===== config.mk =====
export PLATFORM = asap7
export DESIGN_NAME = serial_adder
export DESIGN_NICKNAME = d
export VERILOG_FILES = /design/src/rtl/serial_adder.sv
export SDC_FILE = /design/constraint.sdc
export NUM_CORES = 1
export LEC_CHECK = 0
export BUFFER_PORTS_ARGS = -buffer_cell BUFx2_ASAP7_75t_R
export CORE_ASPECT_RATIO = 1.4
export CORE_MARGIN = 1
export CORE_UTILIZATION = 61
export CORNER = WC
export CTS_BUF_LIST = BUFx8_ASAP7_75t_R
export DETAILED_ROUTE_END_ITERATION = 10
export PLACE_DENSITY = 0.87
export RECOVER_POWER = 25
export SLEW_MARGIN = 0
export SYNTH_ARGS = -nofsm -noshare
export SYNTH_HDL_FRONTEND = slang
export SYNTH_SLANG_ARGS = --single-unit

===== constraint.sdc =====
# times in ps, capacitances in fF
create_clock -name clk -period 734 [get_ports clk]
set_input_delay 110.1 -clock clk [delete_from_list [all_inputs] [get_ports clk]]
set_output_delay 110.1 -clock clk [all_outputs]
set_load 1 [all_outputs]

===== src/rtl/serial_adder.sv =====
// Bit-serial WIDTH-bit adder: one full-adder cell plus a carry flip-flop, LSB first.
// Optional build macro SERIAL_ADDER_SUB_EN adds a sub input (a-b via ~b and carry-in 1).
module serial_adder #(
  parameter int WIDTH = 8
) (
  input  logic             clk,
  input  logic             rst,
  input  logic             start,
  input  logic [WIDTH-1:0] a,
  input  logic [WIDTH-1:0] b,
  input  logic             cin,
  output logic             busy,
  output logic             done,
  output logic [WIDTH-1:0] sum,
  output logic             cout
`ifdef SERIAL_ADDER_SUB_EN
  ,
  input  logic             sub
`endif
);

  localparam int CNT_W = $clog2(WIDTH);
  localparam logic [CNT_W-1:0] LAST = CNT_W'(WIDTH - 1);

  typedef enum logic {IDLE, RUN} state_t;

  state_t           state, state_nxt;
  logic [WIDTH-1:0] a_sr, b_sr;
  logic [WIDTH-1:0] b_ld;
  logic             cy, cy_ld;
  logic [CNT_W-1:0] cnt;
  logic             fa_s, fa_c;
  logic             accept, last;

  // Operand B / carry load values; subtraction is a + ~b + 1.
  always_comb begin
    b_ld  = b;
    cy_ld = cin;
`ifdef SERIAL_ADDER_SUB_EN
    if (sub) begin
      b_ld  = ~b;
      cy_ld = 1'b1;
    end
`endif
  end

  assign fa_s = a_sr[0] ^ b_sr[0] ^ cy;
  assign fa_c = (a_sr[0] & b_sr[0]) | (cy & (a_sr[0] ^ b_sr[0]));

  assign busy = (state == RUN);

  always_comb begin
    state_nxt = state;
    accept    = 1'b0;
    last      = 1'b0;
    case (state)
      IDLE: begin
        if (start) begin
          accept    = 1'b1;
          state_nxt = RUN;
        end
      end
      RUN: begin
        if (cnt == LAST) begin
          last      = 1'b1;
          state_nxt = IDLE;
        end
      end
      default: state_nxt = IDLE;
    endcase
  end

  always_ff @(posedge clk) begin
    if (rst) state <= IDLE;
    else     state <= state_nxt;
  end

  always_ff @(posedge clk) begin
    if (rst) begin
      done <= 1'b0;
      cnt  <= '0;
      cy   <= 1'b0;
      sum  <= '0;
      cout <= 1'b0;
    end else begin
      done <= last;
      if (accept) begin
        cnt <= '0;
        cy  <= cy_ld;
        sum <= '0;
      end else if (state == RUN) begin
        cnt <= last ? '0 : cnt + 1'b1;
        cy  <= fa_c;
        sum <= {fa_s, sum[WIDTH-1:1]};
        if (last) cout <= fa_c;
      end
    end
  end

  // Operand shift registers carry no reset: they are reloaded on every accepted start.
  always_ff @(posedge clk) begin
    if (accept) begin
      a_sr <= a;
      b_sr <= b_ld;
    end else if (state == RUN) begin
      a_sr <= a_sr >> 1;
      b_sr <= b_sr >> 1;
    end
  end

endmodule


==> results of run 1 <==
[through the flow]
step                      std cells  power (W)
after floorplan                 150  0.0000620
after global placement          208  0.0000630
after detailed placement        208  0.0000634
after CTS                       216  0.0000947
after global routing            216  0.0000968
final                           216  0.0000943
[area by class of cell]
cell class                 instances  share of cell area [%]
sequential                        31                    39.2
clock inverter                     3                   0.631
timing repair buffer              30                    9.47
tap                               50                    6.31
clock buffer                       5                    3.79
multi-input combinational         80                    37.3
inverter                          17                    3.28
[power breakdown]
part / switching, W / total [W] / leakage [nW] / internal [W]
registers: 0.00000348 / 0.0000482 / 90.7 / 0.0000446
clock network: 0.0000134 / 0.0000321 / 17.9 / 0.0000187
logic: 0.00000627 / 0.0000140 / 137 / 0.00000757
total: 0.0000231 / 0.0000943 / 245 / 0.0000709
[sequential cells by signal, summed over array words and instances, names as in the netlist]
name / cells
sum: 8
done: 1
a_sr: 8
cy: 1
cnt: 3
b_sr: 8
cout: 1
busy: 1
[critical path, delay by kind of cell (launching register included)]
family / cells / cell delay, ps
flip-flops: 1 / 171
buffers and inverters: 2 / 184
[synthesized netlist by cell type, types with 2 or more instances]
master    number
BUFx6f         3
BUFx2          7
DFFHQNx1      31
AND3x1         2
NAND2x1       27
AOI21x1       13
INVx2          2
INVx1         15
BUFx3         12
OA211x2       26
NOR2x1         2
[layer usage]
metal  wire [microns]  part of all wire [%]  track usage, %
M4                 17                   5.8            3.02
M6                  0                     0               0
M5                 16                   5.4            3.25
M7                  0                     0               0
M3                156                    53            13.6
M2                104                    35            11.0
[worst min-delay path by stage]
stage | endpoint | slack [ps] | cells past startpoint
3_5_place_dp | b_sr[1]$_DFFE_PP_ | 77 | 1
2_1_floorplan | a_sr[5]$_DFFE_PP_ | 73 | 1
5_1_grt | cy$_SDFFE_PP0P_ | 67 | 2
3_3_place_gp | a_sr[5]$_DFFE_PP_ | 75 | 1
6_report | cy$_SDFFE_PP0P_ | 66 | 2
4_1_cts | cy$_SDFFE_PP0P_ | 66 | 2
[kinds of logic after synthesis]
kind of cell,synth area share (%)
and+or+nand+nor,15.1
adders and majority gates,0.999
DFF,44.3
xor gates and xnor gates,0.785
buffers and inverters,13.6
AOI/OAI and AO/OA,25.3
==> run summary, run 1 <==
status -> completed
most frequent cells in the layout -> 30 x DFFHQNx1, 30 x BUFx2, 27 x NAND2x1, 26 x OA211x2, 18 x INVx1
WP data arrival -> 424 ps
area leader, netlist -> DFFHQNx1
worst r2r src -> busy$_SDFF_PP0_
# diodes -> 0
Max-slew headroom -> 37.8%
HP Start -> rst
maxcap violations -> 0
YS warnings -> 1
NumNets Final -> 186
drt first pass iters -> 2
worst vdd ir -> 2.22 mV
register bit total from synthesis -> 31
crit path launch type -> flip-flop
syn nets -> 171
DR WL/cell -> 1.37 microns
Power Density -> 4080 nW/um^2
WP data required -> 624 ps
final period utilization -> 72.8%
Multi-input gate area -> 8.62 sq um
Tmin final -> 534 ps
RSZ-0062 raised after global routing -> no
Std-Cell Rows -> 25
post-route cell area -> 23.1 sq um
HPWL reported at the end of detailed placement -> 228 microns
DRC -> 0
Final Worst Setup Slack -> 200 ps
Die Wd -> 6.89 microns
Leakage -> 245 nW
Post-CTS Repair Setup Buffers -> 0
Setup Skew -> 2.49 ps
cts repair resizes -> 0
All-Layer GR Usage -> 6.34%
Reg2Reg Capture Point -> sum[0]$_SDFFE_PP0P_
final hold vios -> 0
total CTS buffers -> 5
die height -> 8.85 microns
CORE AREA -> 32.8 sq um
Crit. End Element -> primary output
DR vias/cell -> 5.76
Synth-to-Final Area Change -> 13.1%
Initial Util -> 62.3%
Finished Core Util -> 70.4%
Hold Buf Count CTS -> 0
worst-path cell chain -> INVx2, BUFx2
Tightest Hold Check Type -> in2reg
largest net degree at the start of global routing -> 36
final setup fails -> 0
Port Buffers -> 30
crit path to -> busy
Detailed Route Iter0 Violations -> 28
Synth Cell Area -> 20.4 sq um
vias in the first global route -> 1,224
GP Congestion -> 0.493
Crit Path Category -> reg2out
filler cell count -> 175
H-tree depth -> 2
Clock Latency Late Sink -> 65 ps
clk sink count -> 31
vias -> 1,245
final wirelength -> 295 microns
Main synth FF type -> DFFHQNx1
CP Launch Point -> busy$_SDFF_PP0_
Seq/Total Area, Yosys -> 44.3%
Crit Path Max Fanout -> 35
hold_ws -> 66.2 ps
clk slew on worst S/H paths -> 19 ps
clk buf depth -> 2
die area -> 60.9 sq um
share of cells above drive strength 1 -> 41.6%
reg2reg path depth -> 3
Post-DRT Antenna Nets -> 0
CP max stage cell -> DFFHQNx2
grt ovf -> 0
setup TNS -> 0 ps
placed cell area -> 22.1 sq um
clock root buffer -> BUFx8
FF+latch area -> 9.05 sq um
CP peak stage delay -> 171 ps
fraction of registers with async set/reset -> 0%
Gate Count Post-Synth -> 150
leading post-synthesis cells by cell area -> DFFHQNx1 44%, OA211x2 15%, NAND2x1 12%, AOI21x1 7.4%, BUFx3 5.1%
Slew @ Worst Pin -> 199 ps
Setup Slack @ Placement -> 273 ps
fin. max-slew vios -> 0
Synth cell types -> 21
top cell type's share of synthesized area -> 44.3%
Max Freq -> 1870 MHz
flop2flop setup slack -> 286 ps
first-pass GRT wire length -> 494 microns
# IOs -> 31
Syn Area/Cell -> 0.136 sq um
TritonCTS clock tree -> built
No activity file was read; power rests on OpenSTA's default activity.
==> run 2: changes to the inputs <==
--- a/config.mk
+++ b/config.mk
@@ -8,11 +8,11 @@
 export BUFFER_PORTS_ARGS = -buffer_cell BUFx2_ASAP7_75t_R
 export CORE_ASPECT_RATIO = 1.4
 export CORE_MARGIN = 1
-export CORE_UTILIZATION = 61
+export CORE_UTILIZATION = 57
 export CORNER = WC
 export CTS_BUF_LIST = BUFx8_ASAP7_75t_R
 export DETAILED_ROUTE_END_ITERATION = 10
-export PLACE_DENSITY = 0.87
+export PLACE_DENSITY = 0.82
 export RECOVER_POWER = 25
 export SLEW_MARGIN = 0
 export SYNTH_ARGS = -nofsm -noshare
==> constraint.sdc (replaced) <==
# times in ps, capacitances in fF
create_clock -name clk -period 540 [get_ports clk]
set_input_delay 81 -clock clk [delete_from_list [all_inputs] [get_ports clk]]
set_output_delay 81 -clock clk [all_outputs]
set_load 1 [all_outputs]
==> run summary, run 2 (synthesized netlist as in run 1, its figures left out) <==
GP Congestion -> 0.495 (+0.45%)
# IOs -> 31 (unchanged)
drt first pass iters -> 2 (unchanged)
final wirelength -> 306 microns (+3.7%)
Leakage -> 248 nW (+1.0%)
Clock Latency Late Sink -> 66 ps (about the same)
Synth-to-Final Area Change -> 13.9%
largest registers -> a_sr: 8 flops, b_sr: 8 flops, sum: 8 flops
first-pass GRT wire length -> 509 microns (+3.0%)
Hold Buf Count CTS -> 0 (unchanged)
Port Buffers -> 30 (unchanged)
Worst Path Buf+Inv -> 2 (unchanged)
flop2flop setup slack -> 189 ps (-97 ps)
vias -> 1,245 (unchanged)
total CTS buffers -> 5 (unchanged)
# diodes -> 0 (unchanged)
cts repair resizes -> 0 (unchanged)
Crit. End Element -> primary output
filler cell count -> 180 (+2.9%)
Setup Slack @ Placement -> 158 ps (-114 ps)
FF+latch area -> 9.04 sq um (-0.16%)
Setup Skew -> 2.62 ps (+0.127 ps)
CP max stage cell -> DFFHQNx1
most common cell after layout, fill and taps aside -> BUFx2
Crit Path Category -> reg2out
maxcap violations -> 0 (unchanged)
status -> completed
Tightest Hold Check Type -> in2reg
DR WL/cell -> 1.40 microns (+2.8%)
clk slew on worst S/H paths -> 20 ps (about the same)
die height -> 9.08 microns (+2.7%)
TritonCTS clock tree -> built
CORE AREA -> 33.9 sq um (+3.3%)
share of cells above drive strength 1 -> 43.5% (+1.9 points)
fin. max-slew vios -> 0 (unchanged)
Final Worst Setup Slack -> 148 ps (-51.3 ps)
Power Density -> 5560 nW/um^2 (+36%)
Initial Util -> 60.3% (-2.0 points)
DRC -> 0 (unchanged)
worst-path cell chain -> INVx2, BUFx2
most frequent cells in the layout -> 32 x BUFx2, 31 x DFFHQNx1, 27 x NAND2x1, 26 x OA211x2, 15 x INVx1
final hold vios -> 0 (unchanged)
final period utilization -> 72.6%
Crit path max-delay family -> flip-flops
HPWL reported at the end of detailed placement -> 238 microns (+4.3%)
clk sink count -> 31 (unchanged)
H-tree depth -> 2 (unchanged)
Std-Cell Rows -> 25 (unchanged)
WP data arrival -> 311 ps (-114 ps)
Post-CTS Repair Setup Buffers -> 0 (unchanged)
CP peak stage delay -> 126 ps (-45 ps)
All-Layer GR Usage -> 6.34% (+0.0090 points)
worst vdd ir -> 2.40 mV (+7.9%)
Power Total -> 0.000129 W (+37%)
Slew @ Worst Pin -> 181 ps (-18.2 ps)
reg2reg path depth -> 3 (unchanged)
RSZ-0062 raised after global routing -> no
Max-slew headroom -> 43.5% (+5.7 points)
Detailed Route Iter0 Violations -> 22 (-21%)
WP data required -> 459 ps (-165 ps)
largest net degree at the start of global routing -> 31 (-14%)
DR vias/cell -> 5.71 (-0.92%)
vias in the first global route -> 1,266 (+3.4%)
Post-DRT Antenna Nets -> 0 (unchanged)
Reg2Reg Capture Point -> a_sr[2]$_DFFE_PP_
worst r2r src -> busy$_SDFF_PP0_
Tmin final -> 392 ps
clk buf depth -> 2 (unchanged)
clock root buffer -> BUFx8
grt ovf -> 0 (unchanged)
crit path launch type -> flip-flop
die area -> 64.1 sq um (+5.2%)
hold_ws -> 35.7 ps (-30.5 ps)
WHS Endpoint -> cy$_SDFFE_PP0P_
final setup fails -> 0 (unchanged)
setup TNS -> 0 ps (unchanged)
NumNets Final -> 188 (+1.1%)
HP Start -> rst
Max Freq -> 2550 MHz
Hold Crit Depth -> 2 (unchanged)
Crit Path Max Fanout -> 12 (-66%)
Multi-input gate area -> 8.62 sq um (unchanged)
Die Wd -> 7.06 microns (+2.5%)
==> run 2: cell types whose count changed in the layout (fill, tap and decap cells not counted) <==
cell	previous run	this run
BUFx2	30	32
DFFHQNx1	30	31
DFFHQNx2	1	0
INVx1	18	15
INVx2	2	5
==> run 2: metal layers <==
metal	wire length, microns	vias up	track usage, %	share of wire [%]
M4	21	24	2.99	6.9
M7	0	-	0	0
M5	19	0	3.83	6.2
M2	103	652	10.7	34
M3	161	51	13.4	53
M6	0	0	0	0
M1	-	518	-	-
==> run 2: cell type report <==
type / instances / area share [%]
Sequential cell: 31 / 38.8
Timing Repair Buffer: 32 / 10.0
Inverter: 17 / 3.32
Tap cell: 50 / 6.27
Multi-Input combinational cell: 80 / 37.0
Clock buffer: 5 / 3.76
Clock inverter: 3 / 0.752
==> run 2: stage by stage <==
stage	area, sq um	cells	util [%]
floorplan	20.4	150	-
global placement	22.2	210	65.6
detailed placement	22.2	210	65.6
CTS	23.3	218	68.7
global route	23.3	218	68.6
finish	23.3	218	68.6
==> run 2: how the worst max path moves through the flow <==
stage,from,end,slack [ps],cells past startpoint
2_1_floorplan,busy$_SDFF_PP0_,busy,241,4
6_report,busy$_SDFF_PP0_,busy,148,2
3_5_place_dp,start,sum[7]$_SDFFE_PP0P_,158,4
5_1_grt,busy$_SDFF_PP0_,busy,132,2
4_1_cts,busy$_SDFF_PP0_,busy,158,2
3_3_place_gp,start,sum[4]$_SDFFE_PP0P_,169,4
==> run 2: worst reg2reg max path: cells and delay by family (launching register included) <==
kind | cells | stage delay [ps]
flops | 1 | 123
compound gates | 2 | 111
buf+inv | 1 | 96
==> run 2: power by group <==
group          internal, W  switching, W
Combinational    0.0000104    0.00000939
Clock            0.0000257     0.0000192
Sequential       0.0000606    0.00000387
Total            0.0000966     0.0000325
==> run 3: changes to the inputs <==
--- a/config.mk
+++ b/config.mk
@@ -5,6 +5,7 @@
 export SDC_FILE = /design/constraint.sdc
 export NUM_CORES = 1
 export LEC_CHECK = 0
+export ABC_AREA = 1
 export BUFFER_PORTS_ARGS = -buffer_cell BUFx2_ASAP7_75t_R
 export CORE_ASPECT_RATIO = 1.4
 export CORE_MARGIN = 1
@@ -12,7 +13,7 @@
 export CORNER = WC
 export CTS_BUF_LIST = BUFx8_ASAP7_75t_R
 export DETAILED_ROUTE_END_ITERATION = 10
-export PLACE_DENSITY = 0.82
+export PLACE_DENSITY = 0.81
 export RECOVER_POWER = 25
 export SLEW_MARGIN = 0
 export SYNTH_ARGS = -nofsm -noshare
==> constraint.sdc (replaced) <==
# times in ps, capacitances in fF
create_clock -name clk -period 390 [get_ports clk]
set_input_delay 58.5 -clock clk [delete_from_list [all_inputs] [get_ports clk]]
set_output_delay 58.5 -clock clk [all_outputs]
set_load 1 [all_outputs]
==> run summary, run 3 <==
share of cells above drive strength 1 -> 19.3% (-24 points)
# diodes -> 0 (unchanged)
Tmin final -> 330 ps
top-count cell post-synth -> INVx1
vias -> 1,462 (+17%)
worst vdd ir -> 3.88 mV (+62%)
leading post-synthesis cells by cell area -> DFFHQNx1 41%, AND3x1 12%, NOR2x1 10%, INVx1 8.1%, OR3x1 5.5%
Hold Buf Count CTS -> 0 (unchanged)
combinational family with the most area after synthesis -> simple AND/OR/NAND/NOR gates
Cell Count, Final, Fillers Out -> 272 (+25%)
drt first pass iters -> 4 (+2)
syn nets -> 209 (+22%)
clock root buffer -> BUFx8
Crit Path Max Fanout -> 5 (-7)
clk sink count -> 31 (unchanged)
first-pass GRT wire length -> 559 microns (+9.8%)
Synth cell types -> 22 (+4.8%)
setup TNS -> 0 ps (unchanged)
Clock Latency Late Sink -> 65 ps (about the same)
Main synth FF type -> DFFHQNx1
M4 WL -> 24 microns (+14%)
M3 WL post-DR -> 165 microns (+2.5%)
Detailed Route Iter0 Violations -> 61 (+180%)
fraction of registers with async set/reset -> 0% (unchanged)
Gate Count Post-Synth -> 188 (+25%)
worst-path cell chain -> INVx1, BUFx2
All-Layer GR Usage -> 6.44% (+0.096 points)
Max Freq -> 3030 MHz
fin. max-slew vios -> 0 (unchanged)
Synth-to-Final Area Change -> 16.4%
most frequent cells in the layout -> 45 x INVx1, 31 x AND3x1, 30 x DFFHQNx1, 30 x BUFx2, 26 x NOR2x1
post-synthesis compound-gate area fraction -> 7.50% (-18 points)
H-tree depth -> 2 (unchanged)
DRC -> 0 (unchanged)
final hold vios -> 0 (unchanged)
Setup Skew -> 2.61 ps (-0.00492 ps)
WP data required -> 332 ps (-128 ps)
# IOs -> 31 (unchanged)
top cell type's share of synthesized area -> 40.8% (-3.5 points)
CP max stage cell -> DFFHQNx3
Max-slew headroom -> 64.4% (+21 points)
DR vias/cell -> 5.38 (-5.9%)
Die Wd -> 7.27 microns (+3.0%)
crit path launch type -> flip-flop
HPWL reported at the end of detailed placement -> 253 microns (+6.3%)
maxcap violations -> 0 (unchanged)
DR WL/cell -> 1.23 microns (-13%)
Synth Cell Area -> 22.2 sq um (+8.6%)
RSZ-0062 raised after global routing -> no
Port Buffers -> 30 (unchanged)
Leakage -> 293 nW (+18%)
most common cell after layout, fill and taps aside -> INVx1
reg2reg path depth -> 4 (+1)
TritonCTS clock tree -> built
Hold Crit Depth -> 2 (unchanged)
WP data arrival -> 271 ps (-39 ps)
DRT M2 WL -> 125 microns (+21%)
Crit. End Element -> primary output
register bit total from synthesis -> 31 (unchanged)
die height -> 9.38 microns (+3.3%)
die area -> 68.2 sq um (+6.4%)
largest registers -> a_sr: 8 flops, b_sr: 8 flops, sum: 8 flops
grt ovf -> 0 (unchanged)
Finished Core Util -> 67.6% (-1.0 points)
NumNets Final -> 238 (+27%)
Syn Area/Cell -> 0.118 sq um (-13%)
clk buf depth -> 2 (unchanged)
largest net degree at the start of global routing -> 43 (+39%)
YS warnings -> 1 (unchanged)
status -> completed
vias in the first global route -> 1,440 (+14%)
Post-DRT Antenna Nets -> 0 (unchanged)
final wirelength -> 334 microns (+9.2%)
Std-Cell Rows -> 27 (+8.0%)
CORE AREA -> 38.2 sq um (+13%)
cts repair resizes -> 0 (unchanged)
Crit Path Category -> reg2out
final period utilization -> 84.6%
Post-CTS Repair Setup Buffers -> 0 (unchanged)
placed insts -> 264 (+26%)
Power Total -> 0.000174 W (+35%)
GP Congestion -> 0.506 (+2.2%)
area leader, netlist -> DFFHQNx1
final setup fails -> 0 (unchanged)
CP peak stage delay -> 122 ps (-4 ps)
post-synthesis adder-cell area fraction -> 0.920% (-0.079 points)
Initial Util -> 58.1% (-2.2 points)
total CTS buffers -> 5 (unchanged)
Power Density -> 6740 nW/um^2 (+21%)
simple logic cell fraction of the synthesized area -> 36.1% (+21 points)
Tightest Hold Check Type -> in2reg
Slew @ Worst Pin -> 114 ps (-66.8 ps)
Seq/Total Area, Yosys -> 40.8% (-3.5 points)
XOR/XNOR share of the synthesized area -> 0% (-0.79 points)
clk slew on worst S/H paths -> 20 ps (about the same)
synth cell count leaders -> 41 x INVx1, 31 x AND3x1, 31 x DFFHQNx1
==> run 3: worst paths after layout <==
path / from / endpoint / slack [ps]
max: busy$_SDFF_PP0_ / busy / 60
min reg2reg: cout$_SDFFE_PP0P_ / cout$_SDFFE_PP0P_ / 97
max reg2reg: busy$_SDFF_PP0_ / cnt[2]$_SDFFE_PP0P_ / 85
min: rst / cout$_SDFFE_PP0P_ / 15
==> run 3: worst max-delay path: cells and delay by family, from the launching register on <==
family / cells / cell delay (ps)
flip-flops: 1 / 122
buffers and inverters: 2 / 84
==> run 3: cells by family after synthesis <==
kind of cell	count (synthesis)
buf+inv	53
simple gates	87
compound gates	16
fa+ha+maj	1
flops	31
==> run 3: where the power goes <==
group	total (W)	internal [W]	switching, W
clock network	0.0000593	0.0000351	0.0000242
logic	0.0000274	0.0000131	0.0000141
registers	0.0000874	0.0000830	0.00000427
==> run 3: area by class of cell <==
class / count / area (sq um)
clock buffers: 5 / 0.875
clock inverters: 3 / 0.131
fillers: 225 / 12.4
inverters: 43 / 1.91
multi-input cells: 104 / 9.87
flip-flops and latches: 31 / 9.07
well taps: 54 / 1.57
repair buffers: 32 / 2.39
==> run 3: per-layer routing <==
layer / track usage, % / share of wire, %
M2: 13.1 / 37
M3: 12.6 / 49
M4: 3.04 / 7.2
M5: 2.87 / 5.1
M6: 0 / 0
M7: 0 / 0
==> run 3: metrics by stage <==
| stage | area [sq um] | hold WS [ps] | setup slack, ps |
|---|---|---|---|
| after global placement | 24.8 | 84.9 | 82.0 |
| after CTS | 25.8 | 15.0 | 74.1 |
| after global routing | 25.8 | 14.1 | 53.0 |
| after floorplan | 22.2 | 49.8 | 121 |
| after detailed placement | 24.8 | 86.1 | 76.2 |
| final | 25.8 | 15.0 | 60.1 |
